**src/rtl/system_dispatcher.sv**
```systemverilog
// -----------------------------------------------------------------------------
// system_dispatcher
//
// Round-robin task dispatcher for periodic task channels. A system timer pulses
// trigger[i] once per period. The channel becomes pending and later receives a
// one-cycle start pulse when the arbiter grants it. The channel then counts as
// running until its done pulse. A channel that is triggered again while a period
// is already queued records a sticky overrun flag. Such an event also bumps a
// saturating overrun counter.
//
// Parameters
//   NUMBER        number of task channels (1..32)
//   COUNT_WIDTH   width of the saturating overrun event counter
//
// Ports
//   clock          single clock, all state changes on its rising edge
//   reset_n        asynchronous active-low reset
//   trigger        per-channel single-cycle period pulses
//   done           per-channel task-completion pulses
//   clear_overrun  synchronous clear of overrun flags and counter
//   start          registered one-hot-or-zero single-cycle start pulse
//   pending        registered: triggered but not yet started
//   running        registered: started and not yet done
//   overrun        registered sticky per-channel overrun flags
//   overrun_count  registered saturating count of cycles with any overrun
// -----------------------------------------------------------------------------
module system_dispatcher #(
    parameter int NUMBER      = 1,
    parameter int COUNT_WIDTH = 8
) (
    input  logic                   clock,
    input  logic                   reset_n,
    input  logic [NUMBER-1:0]      trigger,
    input  logic [NUMBER-1:0]      done,
    input  logic                   clear_overrun,
    output logic [NUMBER-1:0]      start,
    output logic [NUMBER-1:0]      pending,
    output logic [NUMBER-1:0]      running,
    output logic [NUMBER-1:0]      overrun,
    output logic [COUNT_WIDTH-1:0] overrun_count
);

    localparam int PTR_W = (NUMBER > 1) ? $clog2(NUMBER) : 1;

    logic [NUMBER-1:0]      start_reg,   start_next;
    logic [NUMBER-1:0]      pending_reg, pending_next;
    logic [NUMBER-1:0]      running_reg, running_next;
    logic [NUMBER-1:0]      overrun_reg, overrun_next;
    logic [COUNT_WIDTH-1:0] count_reg,   count_next;

    logic [NUMBER-1:0] eligible;
    logic [NUMBER-1:0] grant;
    logic [NUMBER-1:0] ovr_event;
    logic              any_event;

    // A channel may start only when a period is queued and no instance of it
    // is currently executing.
    assign eligible = pending_reg & ~running_reg;

    generate
        if (NUMBER == 1) begin : g_single
            // A single channel needs no pointer. Arbitration is just eligibility.
            assign grant = eligible;
        end else begin : g_rr
            logic [PTR_W-1:0]  ptr_reg, ptr_next;
            logic [PTR_W-1:0]  grant_idx;
            logic [NUMBER-1:0] ge_mask;
            logic [NUMBER-1:0] upper_elig;
            logic              any_grant;

            // Mask of channel indices at or above the round-robin pointer.
            for (genvar gi = 0; gi < NUMBER; gi++) begin : g_mask
                assign ge_mask[gi] = (PTR_W'(gi) >= ptr_reg);
            end

            // Search first from ptr upward. If nothing is eligible there, wrap
            // and take the lowest eligible index. The x & -x idiom keeps only
            // the lowest set bit, so the grant is one-hot.
            assign upper_elig = eligible & ge_mask;
            assign grant = (|upper_elig)
                         ? (upper_elig & (~upper_elig + NUMBER'(1)))
                         : (eligible   & (~eligible   + NUMBER'(1)));
            assign any_grant = |grant;

            always_comb begin
                grant_idx = '0;
                for (int k = 0; k < NUMBER; k++) begin
                    if (grant[k]) begin
                        grant_idx = PTR_W'(k);
                    end
                end
            end

            // The pointer moves one past the winner and stays put when idle.
            always_comb begin
                ptr_next = ptr_reg;
                if (any_grant) begin
                    if (grant_idx == PTR_W'(NUMBER - 1)) begin
                        ptr_next = '0;
                    end else begin
                        ptr_next = grant_idx + PTR_W'(1);
                    end
                end
            end

            always_ff @(posedge clock or negedge reset_n) begin
                if (!reset_n) begin
                    ptr_reg <= '0;
                end else begin
                    ptr_reg <= ptr_next;
                end
            end
        end
    endgenerate

    // Per-channel next-state logic.
    generate
        for (genvar gi = 0; gi < NUMBER; gi++) begin : g_chan
            // A re-trigger with a period already queued is lost, so it is an
            // overrun. The one exception is the edge where the queued period
            // is handed off by the grant.
            assign ovr_event[gi] = trigger[gi] & pending_reg[gi] & ~grant[gi];

            // On a grant, the queued period is consumed. A coincident trigger
            // immediately queues the next one.
            assign pending_next[gi] = grant[gi] ? trigger[gi]
                                                : (pending_reg[gi] | trigger[gi]);

            // A granted channel was not running, so done cannot collide with
            // the grant. done on an idle channel leaves it idle.
            assign running_next[gi] = grant[gi] | (running_reg[gi] & ~done[gi]);

            // A new event overrides a simultaneous clear.
            assign overrun_next[gi] = ovr_event[gi] | (overrun_reg[gi] & ~clear_overrun);

            assign start_next[gi] = grant[gi];
        end
    endgenerate

    assign any_event = |ovr_event;

    // The counter counts cycles that have at least one overrun, not individual
    // channel events. It saturates. A clear in the same cycle as an event
    // leaves the count at 1.
    always_comb begin
        count_next = clear_overrun ? '0 : count_reg;
        if (any_event) begin
            if (clear_overrun) begin
                count_next = COUNT_WIDTH'(1);
            end else if (count_reg != {COUNT_WIDTH{1'b1}}) begin
                count_next = count_reg + COUNT_WIDTH'(1);
            end
        end
    end

    always_ff @(posedge clock or negedge reset_n) begin
        if (!reset_n) begin
            start_reg   <= '0;
            pending_reg <= '0;
            running_reg <= '0;
            overrun_reg <= '0;
            count_reg   <= '0;
        end else begin
            start_reg   <= start_next;
            pending_reg <= pending_next;
            running_reg <= running_next;
            overrun_reg <= overrun_next;
            count_reg   <= count_next;
        end
    end

    assign start         = start_reg;
    assign pending       = pending_reg;
    assign running       = running_reg;
    assign overrun       = overrun_reg;
    assign overrun_count = count_reg;

endmodule

```
**config.mk**
```make
export PLATFORM = asap7
export DESIGN_NAME = system_dispatcher
export DESIGN_NICKNAME = d
export VERILOG_FILES = /design/src/rtl/system_dispatcher.sv
export SDC_FILE = /design/constraint.sdc
export NUM_CORES = 1
export LEC_CHECK = 0
export ABC_AREA = 1
export BUFFER_PORTS_ARGS = -buffer_cell BUFx4_ASAP7_75t_R
export CORE_ASPECT_RATIO = 0.9
export CORE_MARGIN = 1
export CORE_UTILIZATION = 35
export CORNER = TC
export DETAILED_ROUTE_END_ITERATION = 6
export GPL_ROUTABILITY_DRIVEN = 0
export MAX_ROUTING_LAYER = M5
export PLACE_DENSITY = 0.54
export SYNTH_ARGS = -nofsm -noshare
export SYNTH_HDL_FRONTEND = slang
export SYNTH_SLANG_ARGS = --single-unit
```
**constraint.sdc**
```tcl
# times in ps, capacitances in fF
create_clock -name clock -period 307 [get_ports clock]
set_clock_uncertainty 20 [all_clocks]
set_input_delay 46.05 -clock clock [delete_from_list [all_inputs] [get_ports clock]]
set_output_delay 46.05 -clock clock [all_outputs]
set_load 1 [all_outputs]
```
---- Word level (Yosys, flattened, before mapping) ----
Cells that the tools add are included.
cells by class
  order comparisons ....................... 0
  divide/modulo/power cells ............... 0
  multiply operators ...................... 0
  shift operators ......................... 0
  multiplexer cells ....................... 5
  $add $sub $neg .......................... 1
  equality and inequality tests ........... 1
  bitwise gates (word level) .............. 12
  reductions and logical operators ........ 0
operators by type and width
  cell                                         count
  two-way mux 8 bit                            4
  adder 8 x 1 -> 8 bit, second input constant  1
  != test 8 bit, second input constant         1
  AND 1 bit                                    5
  inverter 1 bit                               4
  OR 1 bit                                     3
  two-way mux 1 bit                            1
word-level totals
  memories ................................ 0
  latch bits .............................. 0
  input port bits ......................... 5
  ROM bits ................................ 0
  register bits ........................... 12
  logic and storage cells ................. 24
  output and inout port bits .............. 12
  bits in writable memories ............... 0

---- Depth between registers and ports, before layout ----
Gate-level depths: netlist of run 1.
  word-level depth ........................ 5
  depth in mapped cells ................... 6
  mapped depth without buffers ............ 6

---- Least setup slack after synthesis of run 1 ----
Ideal clock, no wire load.
  path kind ............................... register to register
  start ................................... register count_reg[2] (netlist: overrun_count[2])
  end ..................................... register count_reg[4] (netlist: overrun_count[4])
  stages on the path, launching flop included .. 7
  library setup time ...................... 21.3 ps
  path buffers ............................ 0
  data required time ...................... 265.7 ps
  period minus slack after synthesis ...... 230.1 ps
  arrival time ............................ 188.8 ps
  setup slack ............................. 76.9 ps
  cells stage by stage .................... DFFASRHQNx1 > NOR2x2 > NAND2x2 > NOR2x2 > NOR2x2 > AOI21x1 > NOR2x2
on the way
  longest elaborated chain between the ends .. 4
  elaborated cells on any way between the ends .. 5
  those cells by class .................... add/sub (1); eq/ne (1); mux (3)
RTL lines
  element                                                       line      RTL
  from (decl)                                                   49        logic [COUNT_WIDTH-1:0] count_reg, count_next;
  from (signal assigned)                                        168       count_reg <= count_next;
  adder 8 x 1 -> 8 bit / != test 8 bit (equally long branches)  151, 150
  two-way mux 8 bit (*)                                         150       end else if (count_reg != {COUNT_WIDTH{1'b1}}) begin
  two-way mux 8 bit (*)                                         148       if (clear_overrun) begin
  two-way mux 8 bit (*)                                         147       if (any_event) begin
  via count_next[4]                                             49
Mark *: on every way through the listed nets, which the timed path passes. The rest lies on a longest branch.

---- Final worst setup path of run 1 ----
Ends and elaborated chain as after synthesis.

==> impl_results.md, run 1 <==
- Synth Flop Type: DFFASRHQNx1
- Total global routing track utilization: 5.866%
- Crit path DAT: 246 ps
- # IOs: 17
- MaxCap Viol Count: 0
- Share of flip-flops with an asynchronous set or reset: 100.0%
- Number of remaining DRC errors: 0
- CP most frequent cell: NOR2x2
- Die W: 7.776 um
- Buf/Inv on CP: 0
- VDD IR max: 2.994 mV
- Post-DP HPWL: 147 um
- Power density over the cells: 9547 nW/um^2
- Layout fillers: 164
- # port buffers: 16
- Final Critical Period: 242.7 ps
- Post-Syn Instances: 76
- Via count: 684
- Share of cells above drive strength 1: 36.11%
- WL per Instance: 1.222 um
- Share of Yosys cell area claimed by the top area cell type: 43.27%
- Worst relative slew slack: 82.67%
- Required time worst endpoint: 310 ps
- Syn avg cell area: 0.1383 um^2
- Worst reg2reg path depth: 6
- Hold Crit Class: primary input to flop
- Max reg flops: 8
- Worst Path Class, Setup: flop to flop
- Worst hold path depth: 2
- RSZ-0062 raised after global routing: no
- Nets: 115
- # clock sinks: 12
- Filler-free cell count of the finished design: 144
- Critical Path, Cell by Cell: NOR2x2 > NAND2x2 > NOR2x2 > NOR2x2 > AOI21x1 > NOR2x2
- Initial cell density of the core: 37.79%
- Worst skew pair latency: 41 ps
- CTS tree: done
- Yosys warns: 1
- Global-route wire length before repair: 299 um
- CTS-repair resized insts: 0
- Initial DRC Count: 1
- Die Y: 7.198 um
- Hold endpoint: overrun_count[7]
- Synth top cells by count: INVx1 (16), DFFASRHQNx1 (12), NOR2x1 (9)
- CP Launch Type: flop
- H-tree depth: 1
- Seq/Total Area, Yosys: 43.27%
- FMAX: 4.121 GHz
- Final Setup Violations: 0
- CORE AREA: 27.82 um^2
- Post-place setup slack: 65.73 ps
- Pleak: 0.009933 uW
- Area after DPL: 13.68 um^2
- Sum Neg Setup Slack: 0 ps
- Reg-to-Reg End: overrun_count[4]
- Crit path max fanout: 5
- Hold Vio Cnt, Final: 0
- Dpl cells: 139
- Ant. Diodes: 0
- Post-synth top area cell: DFFASRHQNx1
- Routed WL: 176 um
- Final Cycle Share: 79.05%
- Most area-consuming cells after synthesis: DFFASRHQNx1 (43%), NOR2x2 (9.7%), NOR2x1 (7.5%)
- CP max stage delay: 78 ps
- Netlist Area Pre-Place: 10.51 um^2
- Top cell family by delay on the critical path: simple AND/OR/NAND/NOR gates
- First-pass DRT Iterations: 2
- Largest net degree at the start of global routing: 13
- Root Driver: BUFx2
- Yosys reg bits: 12
- CTS Buf Count: 3
- Fin worst setup slack: 64.31 ps
- Max Transition Viols Final: 0
- R2R setup slack: 64 ps
- Cell row count: 18
- Clock-pin slew on the worst setup and hold paths: 22 ps
- CP max stage cell: DFFASRHQNx1
- Area Overhead vs Synth: 33.57%
- Via density: 4.750
- Status: finished, final reports clean
- Final Instance Area: 14.04 um^2
- Worst setup EP type: flop
- Full die area: 55.97 um^2
- GR Overflow Total: 0
- Least-Margin Pin Slew: 55.46 ps
- Vias in the first global route: 718
- RR Startpoint: overrun_count[2]
- Hold_sp: clear_overrun
- Most numerous cell in the Yosys netlist: INVx1
- Distinct cells, synth: 18
- Post-route ant nets: 0
- Longest Clk Path Bufs: 2
==> how the worst max path moves through the flow <==
stage                                start                to  slack, ps  cells after the start
after floorplan           overrun_count[2]  overrun_count[4]         77                      6
after global placement    overrun_count[2]  overrun_count[4]         69                      6
after detailed placement  overrun_count[2]  overrun_count[4]         66                      6
after CTS                 overrun_count[2]  overrun_count[4]         64                      6
after global routing      overrun_count[2]  overrun_count[4]         57                      6
final                     overrun_count[2]  overrun_count[4]         64                      6
==> cell families (layout without fill, tap and decap cells) <==
family	after synthesis	count (layout)	share of synthesized area [%]
buf+inv	18	39	7.767
simple gates	26	26	27.60
xor+xnor	1	1	1.526
compound gates	18	18	19.42
other cells	1	12	0.4161
flops	12	12	43.27
==> stage by stage <==
step | total power (uW) | hold slack [ps] | util (%)
after global placement | 110.5 | 31.05 | 49.16
after detailed placement | 110.5 | 31.16 | 49.16
final | 134.0 | 2.998 | 50.47
after floorplan | 87.69 | 4.887 | -
after global routing | 139.9 | 0.4677 | 50.47
after CTS | 135.9 | 0.8386 | 50.47
==> area by class of cell <==
class	count	area (um^2)	share of cell area [%]
Inverter	18	0.8165	5.815
Clock buffer	3	0.2187	1.558
Tap cell	36	1.050	7.477
Multi-Input combinational cell	45	5.103	36.34
Timing Repair Buffer	18	1.779	12.67
Tie cell	12	0.5249	3.738
Sequential cell	12	4.549	32.40
==> power by group <==
group	total (uW)	switching (uW)	internal, uW
combinational	53.1	26.1	27.0
clock	24.8	14.7	10.1
sequential	56.2	8.81	47.4
total	134	49.5	84.5
==> placed cells by master (no fill, tap or decap), types with 2 or more instances in the layout <==
cell type,count
BUFx2,5
AND2x2,2
NOR2x2,7
TIEHIx1,12
INVx2,2
AO21x1,5
NAND2x2,2
OA21x2,2
AOI21x1,5
INVx1,16
DFFASRHQNx1,12
NAND2x1,3
OAI21x1,5
BUFx4,16
NOR2x1,9
==> per-layer routing <==
layer  up-vias  wire length [um]  track usage, %
M7           -                 0               -
M6           0                 0               -
M5           0                 9           2.771
M4          10                 8           1.664
M3          25                83           8.749
M2         365                75           8.991
M1         284                 -               -
==> what timing repair did <==
| action | 4_1_cts | 5_1_grt |
|---|---|---|
| endpoints found under the hold margin | 12 | 0 |
| setup buffers | 0 | 0 |
| hold buffers | 2 | 0 |
(Power assumes the default switching activity.)
==> inputs of run 2 (changes only) <==
==> constraint.sdc (replaced) <==
# times in ps, capacitances in fF
create_clock -name clock -period 240 [get_ports clock]
set_clock_uncertainty 20 [all_clocks]
set_input_delay 36 -clock clock [delete_from_list [all_inputs] [get_ports clock]]
set_output_delay 36 -clock clock [all_outputs]
set_load 1 [all_outputs]
==> impl_results.md, run 2 (synthesis gave the netlist of run 1 again) <==
- Status: finished, final reports clean (unchanged)
- CTS Buf Count: 3 (unchanged)
- Longest Clk Path Bufs: 2 (unchanged)
- Least-Margin Pin Slew: 56.68 ps (was 55.46 ps)
- First-pass DRT Iterations: 2 (unchanged)
- Pleak: 0.01115 uW (was 0.009933 uW)
- CP Launch Type: flop (unchanged)
- Power density over the cells: 11990 nW/um^2 (was 9547 nW/um^2)
- Max Transition Viols Final: 0 (unchanged)
- Max reg flops: 8 (unchanged)
- Nets: 122 (was 115)
- Root Driver: BUFx2 (unchanged)
- # clock sinks: 12 (unchanged)
- Vias in the first global route: 728 (was 718)
- Worst Path Class, Setup: flop to output pin (was flop to flop)
- Dpl cells: 144 (was 139)
- Final Cycle Share: 96.04%
- Via count: 734 (was 684)
- RSZ-0062 raised after global routing: no (unchanged)
- Layout fillers: 157 (was 164)
- Critical Path, Cell by Cell: BUFx3 > INVx1 > BUFx4 (was NOR2x2 > NAND2x2 > NOR2x2 > NOR2x2 > AOI21x1 > NOR2x2)
- Ant. Diodes: 0 (unchanged)
- GR Overflow Total: 0 (unchanged)
- Filler-free cell count of the finished design: 151 (was 144)
- Fin worst setup slack: 9.498 ps (was 64.31 ps)
- Worst skew pair latency: 41 ps (about the same)
- CP max stage cell: DFFASRHQNx1 (unchanged)
- Initial DRC Count: 2 (was 1)
- WL M2: 77 um (was 75 um)
- Share of cells above drive strength 1: 40.00% (was 36.11%)
- M4 WL: 13 um (was 8 um)
- Required time worst endpoint: 184 ps (was 310 ps)
- Clock-pin slew on the worst setup and hold paths: 22 ps (about the same)
- Sum Neg Setup Slack: 0 ps (unchanged)
- Post-place setup slack: 9.236 ps (was 65.73 ps)
- CP max stage delay: 66 ps (was 78 ps)
- # port buffers: 16 (unchanged)
- MaxCap Viol Count: 0 (unchanged)
- Crit path max fanout: 4 (was 5)
- # IOs: 17 (unchanged)
- Largest net degree at the start of global routing: 13 (unchanged)
- VDD IR max: 3.770 mV (was 2.994 mV)
- Crit path DAT: 175 ps (was 246 ps)
- Final Setup Violations: 0 (unchanged)
- Worst setup EP type: output pin (was flop)
- Hold Vio Cnt, Final: 0 (unchanged)
- Post-DP HPWL: 144.3 um (was 147 um)
- Hold Crit Class: primary input to flop (unchanged)
- Post-route ant nets: 0 (unchanged)
- Die W: 7.776 um (unchanged)
- CTS tree: done (unchanged)
- Area Overhead vs Synth: 39.39% (was 33.57%)
- Cell row count: 18 (unchanged)
- Total global routing track utilization: 6.089% (was 5.866%)
- Die Y: 7.198 um (unchanged)
- H-tree depth: 1 (unchanged)
- CORE AREA: 27.82 um^2 (unchanged)
- WL per Instance: 1.192 um (was 1.222 um)
- Most frequent cells in the layout: INVx1 (16), BUFx4 (16), DFFASRHQNx1 (12), TIEHIx1 (12), NOR2x1 (9) (unchanged)
- Full die area: 55.97 um^2 (unchanged)
- Number of remaining DRC errors: 0 (unchanged)
- Via density: 4.861 (was 4.750)
- Routed WL: 180 um (was 176 um)
- Global-route wire length before repair: 312 um (was 299 um)
- Initial cell density of the core: 37.79% (unchanged)
- M3 WL post-DR: 80 um (was 83 um)
- Final Critical Period: 230.5 ps
- Worst hold path depth: 3 (was 2)
- Worst relative slew slack: 82.29% (was 82.67%)
- FMAX: 4.338 GHz
- Worst reg2reg path depth: 6 (unchanged)
==> run 2: area by class of cell <==
cell class | instances | area (um^2) | area share [%]
Inverter | 18 | 0.8311 | 5.672
Tie cell | 12 | 0.5249 | 3.582
Timing Repair Buffer | 25 | 2.377 | 16.22
Sequential cell | 12 | 4.549 | 31.04
Clock buffer | 3 | 0.2187 | 1.493
Multi-Input combinational cell | 45 | 5.103 | 34.83
Tap cell | 36 | 1.050 | 7.164
==> run 2: path summary, 6_finish.rpt <==
check | startpoint | to | slack (ps)
setup / recovery | overrun_count[6] | overrun_count[6] | 9
hold / removal | done | running | 4
setup reg to reg | overrun_count[0] | overrun_count[2] | 11
hold reg to reg | overrun | overrun | 49
max in group asynchronous | reset_n | overrun_count[3] | 172
min in group asynchronous | reset_n | running | 10
==> run 2: metal layers <==
metal	up-vias	GRT usage, %	part of all wire [%]
M7	-	-	0
M6	0	-	0
M5	0	2.454	5.0
M4	11	1.740	7.2
M3	35	8.221	44
M2	390	10.68	43
M1	298	-	-
==> run 2: repair_timing <==
action                                 in CTS  in global routing
resized for setup                           0                  1
hold buffers                                3                  0
setup buffers                               0                  1
setup endpoints to repair                   0                  1
endpoints found under the hold margin      13                  0
==> run 2: power by group <==
group          switching [uW]  total [uW]  internal, uW
Clock                    18.8        31.8          12.9
Combinational            35.9        73.8          37.8
Sequential               9.48        70.1          60.6
Total                    64.2         176           111
==> run 2: worst max-delay path, delay by kind of cell (launching register included) <==
kind                   cells  cell delay [ps]
buffers and inverters      3               67
DFF                        1               66
==> run 2: per-stage QoR <==
| stage | cell area, um^2 | hold slack (ps) | total power (uW) | util, % |
|---|---|---|---|---|
| 5_1_grt | 14.65 | 1.836 | 184.3 | 52.67 |
| 4_1_cts | 14.55 | 2.602 | 177.8 | 52.31 |
| 3_3_place_gp | 14.11 | 21.10 | 144.7 | 50.73 |
| 3_5_place_dp | 14.11 | 21.11 | 144.9 | 50.73 |
| 2_1_floorplan | 10.99 | -5.163 | 112.2 | - |
| 6_report | 14.65 | 3.933 | 175.6 | 52.67 |
==> inputs of run 3 (changes only) <==
--- a/config.mk
+++ b/config.mk
@@ -7,7 +7,7 @@
 export LEC_CHECK = 0
 export ABC_AREA = 1
 export BUFFER_PORTS_ARGS = -buffer_cell BUFx4_ASAP7_75t_R
-export CORE_ASPECT_RATIO = 0.9
+export CORE_ASPECT_RATIO = 0.7
 export CORE_MARGIN = 1
 export CORE_UTILIZATION = 35
 export CORNER = TC
==> impl_results.md, run 3 (synthesis gave the netlist of run 1 again) <==
- Area Overhead vs Synth: 38.14% (was 39.39%)
- Worst setup path startpoint: overrun_count[2] (was overrun_count[6])
- Gate power share: 43.1% (was 42.0%)
- CP max stage cell: DFFASRHQNx1 (unchanged)
- Longest Clk Path Bufs: 2 (unchanged)
- CTS Buf Count: 3 (unchanged)
- CTS-repair resized insts: 0 (unchanged)
- Clock-pin slew on the worst setup and hold paths: 22 ps (about the same)
- Sw Share: 36.34% (was 36.58%)
- Dpl cells: 140 (was 144)
- Filler-free cell count of the finished design: 147 (was 151)
- Die W: 8.550 um (was 7.776 um)
- RR Startpoint: overrun_count[0] (unchanged)
- Reg area: 4.549 um^2 (unchanged)
- Die Y: 6.585 um (was 7.198 um)
- Clock group share of total power: 17.7% (was 18.1%)
- Sum Neg Setup Slack: 0 ps (unchanged)
- Grt peak-use layer: M2 (unchanged)
- Max reg flops: 8 (unchanged)
- Global-route wire length before repair: 323 um (was 312 um)
- # IOs: 17 (unchanged)
- Crit path DAT: 178 ps (was 175 ps)
- Routed WL: 186 um (was 180 um)
- Required time worst endpoint: 184 ps (about the same)
- Share of cells above drive strength 1: 40.00% (unchanged)
- Final Setup Violations: 0 (unchanged)
- Worst skew pair latency: 40 ps (was 41 ps)
- Via count: 712 (was 734)
- Via density: 4.844 (was 4.861)
- Least-Margin Pin Slew: 58.11 ps (was 56.68 ps)
- RSZ-0062 raised after global routing: no (unchanged)
- Most frequent cells in the layout: INVx1 (16), BUFx4 (16), DFFASRHQNx1 (12), TIEHIx1 (12), NOR2x1 (9) (unchanged)
- Hold Crit Class: primary input to flop (unchanged)
- VDD IR max: 2.094 mV (was 3.770 mV)
- Final Cycle Share: 97.52% (was 96.04%)
- H-tree depth: 1 (unchanged)
- Max Transition Viols Final: 0 (unchanged)
- Initial cell density of the core: 37.55% (was 37.79%)
- Vias in the first global route: 706 (was 728)
- # port buffers: 16 (unchanged)
- Worst Setup EP: overrun_count[2] (was overrun_count[6])
- Largest net degree at the start of global routing: 13 (unchanged)
- WL per Instance: 1.265 um (was 1.192 um)
- CORE AREA: 27.99 um^2 (was 27.82 um^2)
- M4 Use GR: 2.213% (was 1.740%)
- Final Critical Period: 234.0 ps (was 230.5 ps)
- Multi-input gate area: 5.103 um^2 (unchanged)
- Post-route ant nets: 0 (unchanged)
- Worst setup EP type: output pin (unchanged)
- Root Driver: BUFx2 (unchanged)
- CTS tree: done (unchanged)
- Reg power frac: 39.2% (was 39.9%)
- Status: finished, final reports clean (unchanged)
- Total global routing track utilization: 6.011% (was 6.089%)
- Cell row count: 16 (was 18)
- R2R setup slack: 10 ps (was 11 ps)
- Layout fillers: 156 (was 157)
- Pleak: 0.01101 uW (was 0.01115 uW)
- FMAX: 4.273 GHz (was 4.338 GHz)
- Psw: 65.15 uW (was 64.25 uW)
- Full die area: 56.30 um^2 (was 55.97 um^2)
- Critical Path, Cell by Cell: BUFx3 > INVx2 > BUFx4 (was BUFx3 > INVx1 > BUFx4)
- M2 Use GR: 10.58% (was 10.68%)
- Worst relative slew slack: 81.84% (was 82.29%)
- Ant. Diodes: 0 (unchanged)
- Internal Power: 114.1 uW (was 111.4 uW)
- CP Launch Type: flop (unchanged)
- Power density over the cells: 12340 nW/um^2 (was 11990 nW/um^2)
- Initial DRC Count: 5 (was 2)
- Post-DP HPWL: 158.8 um (was 144.3 um)
- M3 Track Usage GR: 8.422% (was 8.221%)
- # clock sinks: 12 (unchanged)
- MaxCap Viol Count: 0 (unchanged)
- Hold Vio Cnt, Final: 0 (unchanged)
- GR Overflow Total: 0 (unchanged)
- Reg-to-Reg End: overrun_count[2] (unchanged)
- Worst reg2reg path depth: 6 (unchanged)
- CP max stage delay: 72 ps (was 66 ps)
- First-pass DRT Iterations: 2 (unchanged)
- Number of remaining DRC errors: 0 (unchanged)
- Worst Path Class, Setup: flop to output pin (unchanged)
- Nets: 122 (unchanged)
- Crit path max fanout: 3 (was 4)
[run 3: metrics by stage]
stage / setup slack [ps] / hold slack, ps / power, uW / instance area [um^2] / utilization, %
floorplan: 9.894 / -5.163 / 112.2 / 10.99 / -
global placement: 11.67 / 21.38 / 148.2 / 14.00 / 50.00
detailed placement: 8.650 / 21.57 / 148.8 / 14.00 / 50.00
CTS: 3.426 / 3.748 / 180.9 / 14.43 / 51.56
global route: 0.3334 / 4.210 / 185.7 / 14.52 / 51.88
finish: 5.952 / 4.516 / 179.3 / 14.52 / 51.88
[run 3: power groups by stage]
| stage | sequential, uW | clock (uW) | combinational, uW |
|---|---|---|---|
| after floorplan | 72.2 | 0 | 40.0 |
| after global placement | 71.6 | 0 | 76.6 |
| after detailed placement | 71.7 | 0 | 77.2 |
| after CTS | 70.4 | 32.5 | 78.0 |
| after global routing | 70.9 | 33.4 | 81.4 |
| final | 70.2 | 31.7 | 77.3 |
[run 3: area by class of cell]
class,count,share of cell area [%]
Tap cell,32,6.426
Timing Repair Buffer,25,16.37
Inverter,18,5.622
Sequential cell,12,31.33
Tie cell,12,3.614
Multi-Input combinational cell,45,35.14
Clock buffer,3,1.506
[run 3: critical path, delay by kind of cell, from the launching register on]
kind	cells	cell delay [ps]
buffers and inverters	3	65
flip-flops	1	72
[run 3: worst min-delay path by stage]
stage | startpoint | cells past startpoint | end
after floorplan | reset_n | 0 | overrun
after global placement | reset_n | 1 | overrun_count[2]
after detailed placement | reset_n | 1 | overrun_count[2]
after CTS | done | 3 | running
after global routing | done | 3 | running
final | trigger | 2 | pending
[run 3: layer usage]
metal  wire (um)  vias up
M5             8        0
M7             0        -
M1             -      298
M6             0        0
M3            78       22
M4             8       11
M2            91      381
[run 3: repair_timing]
item / 4_1_cts / 5_1_grt
setup buffers: 0 / 1
hold buffers: 3 / 0
hold endpoints to repair: 13 / 0
setup endpoints to repair: 0 / 1
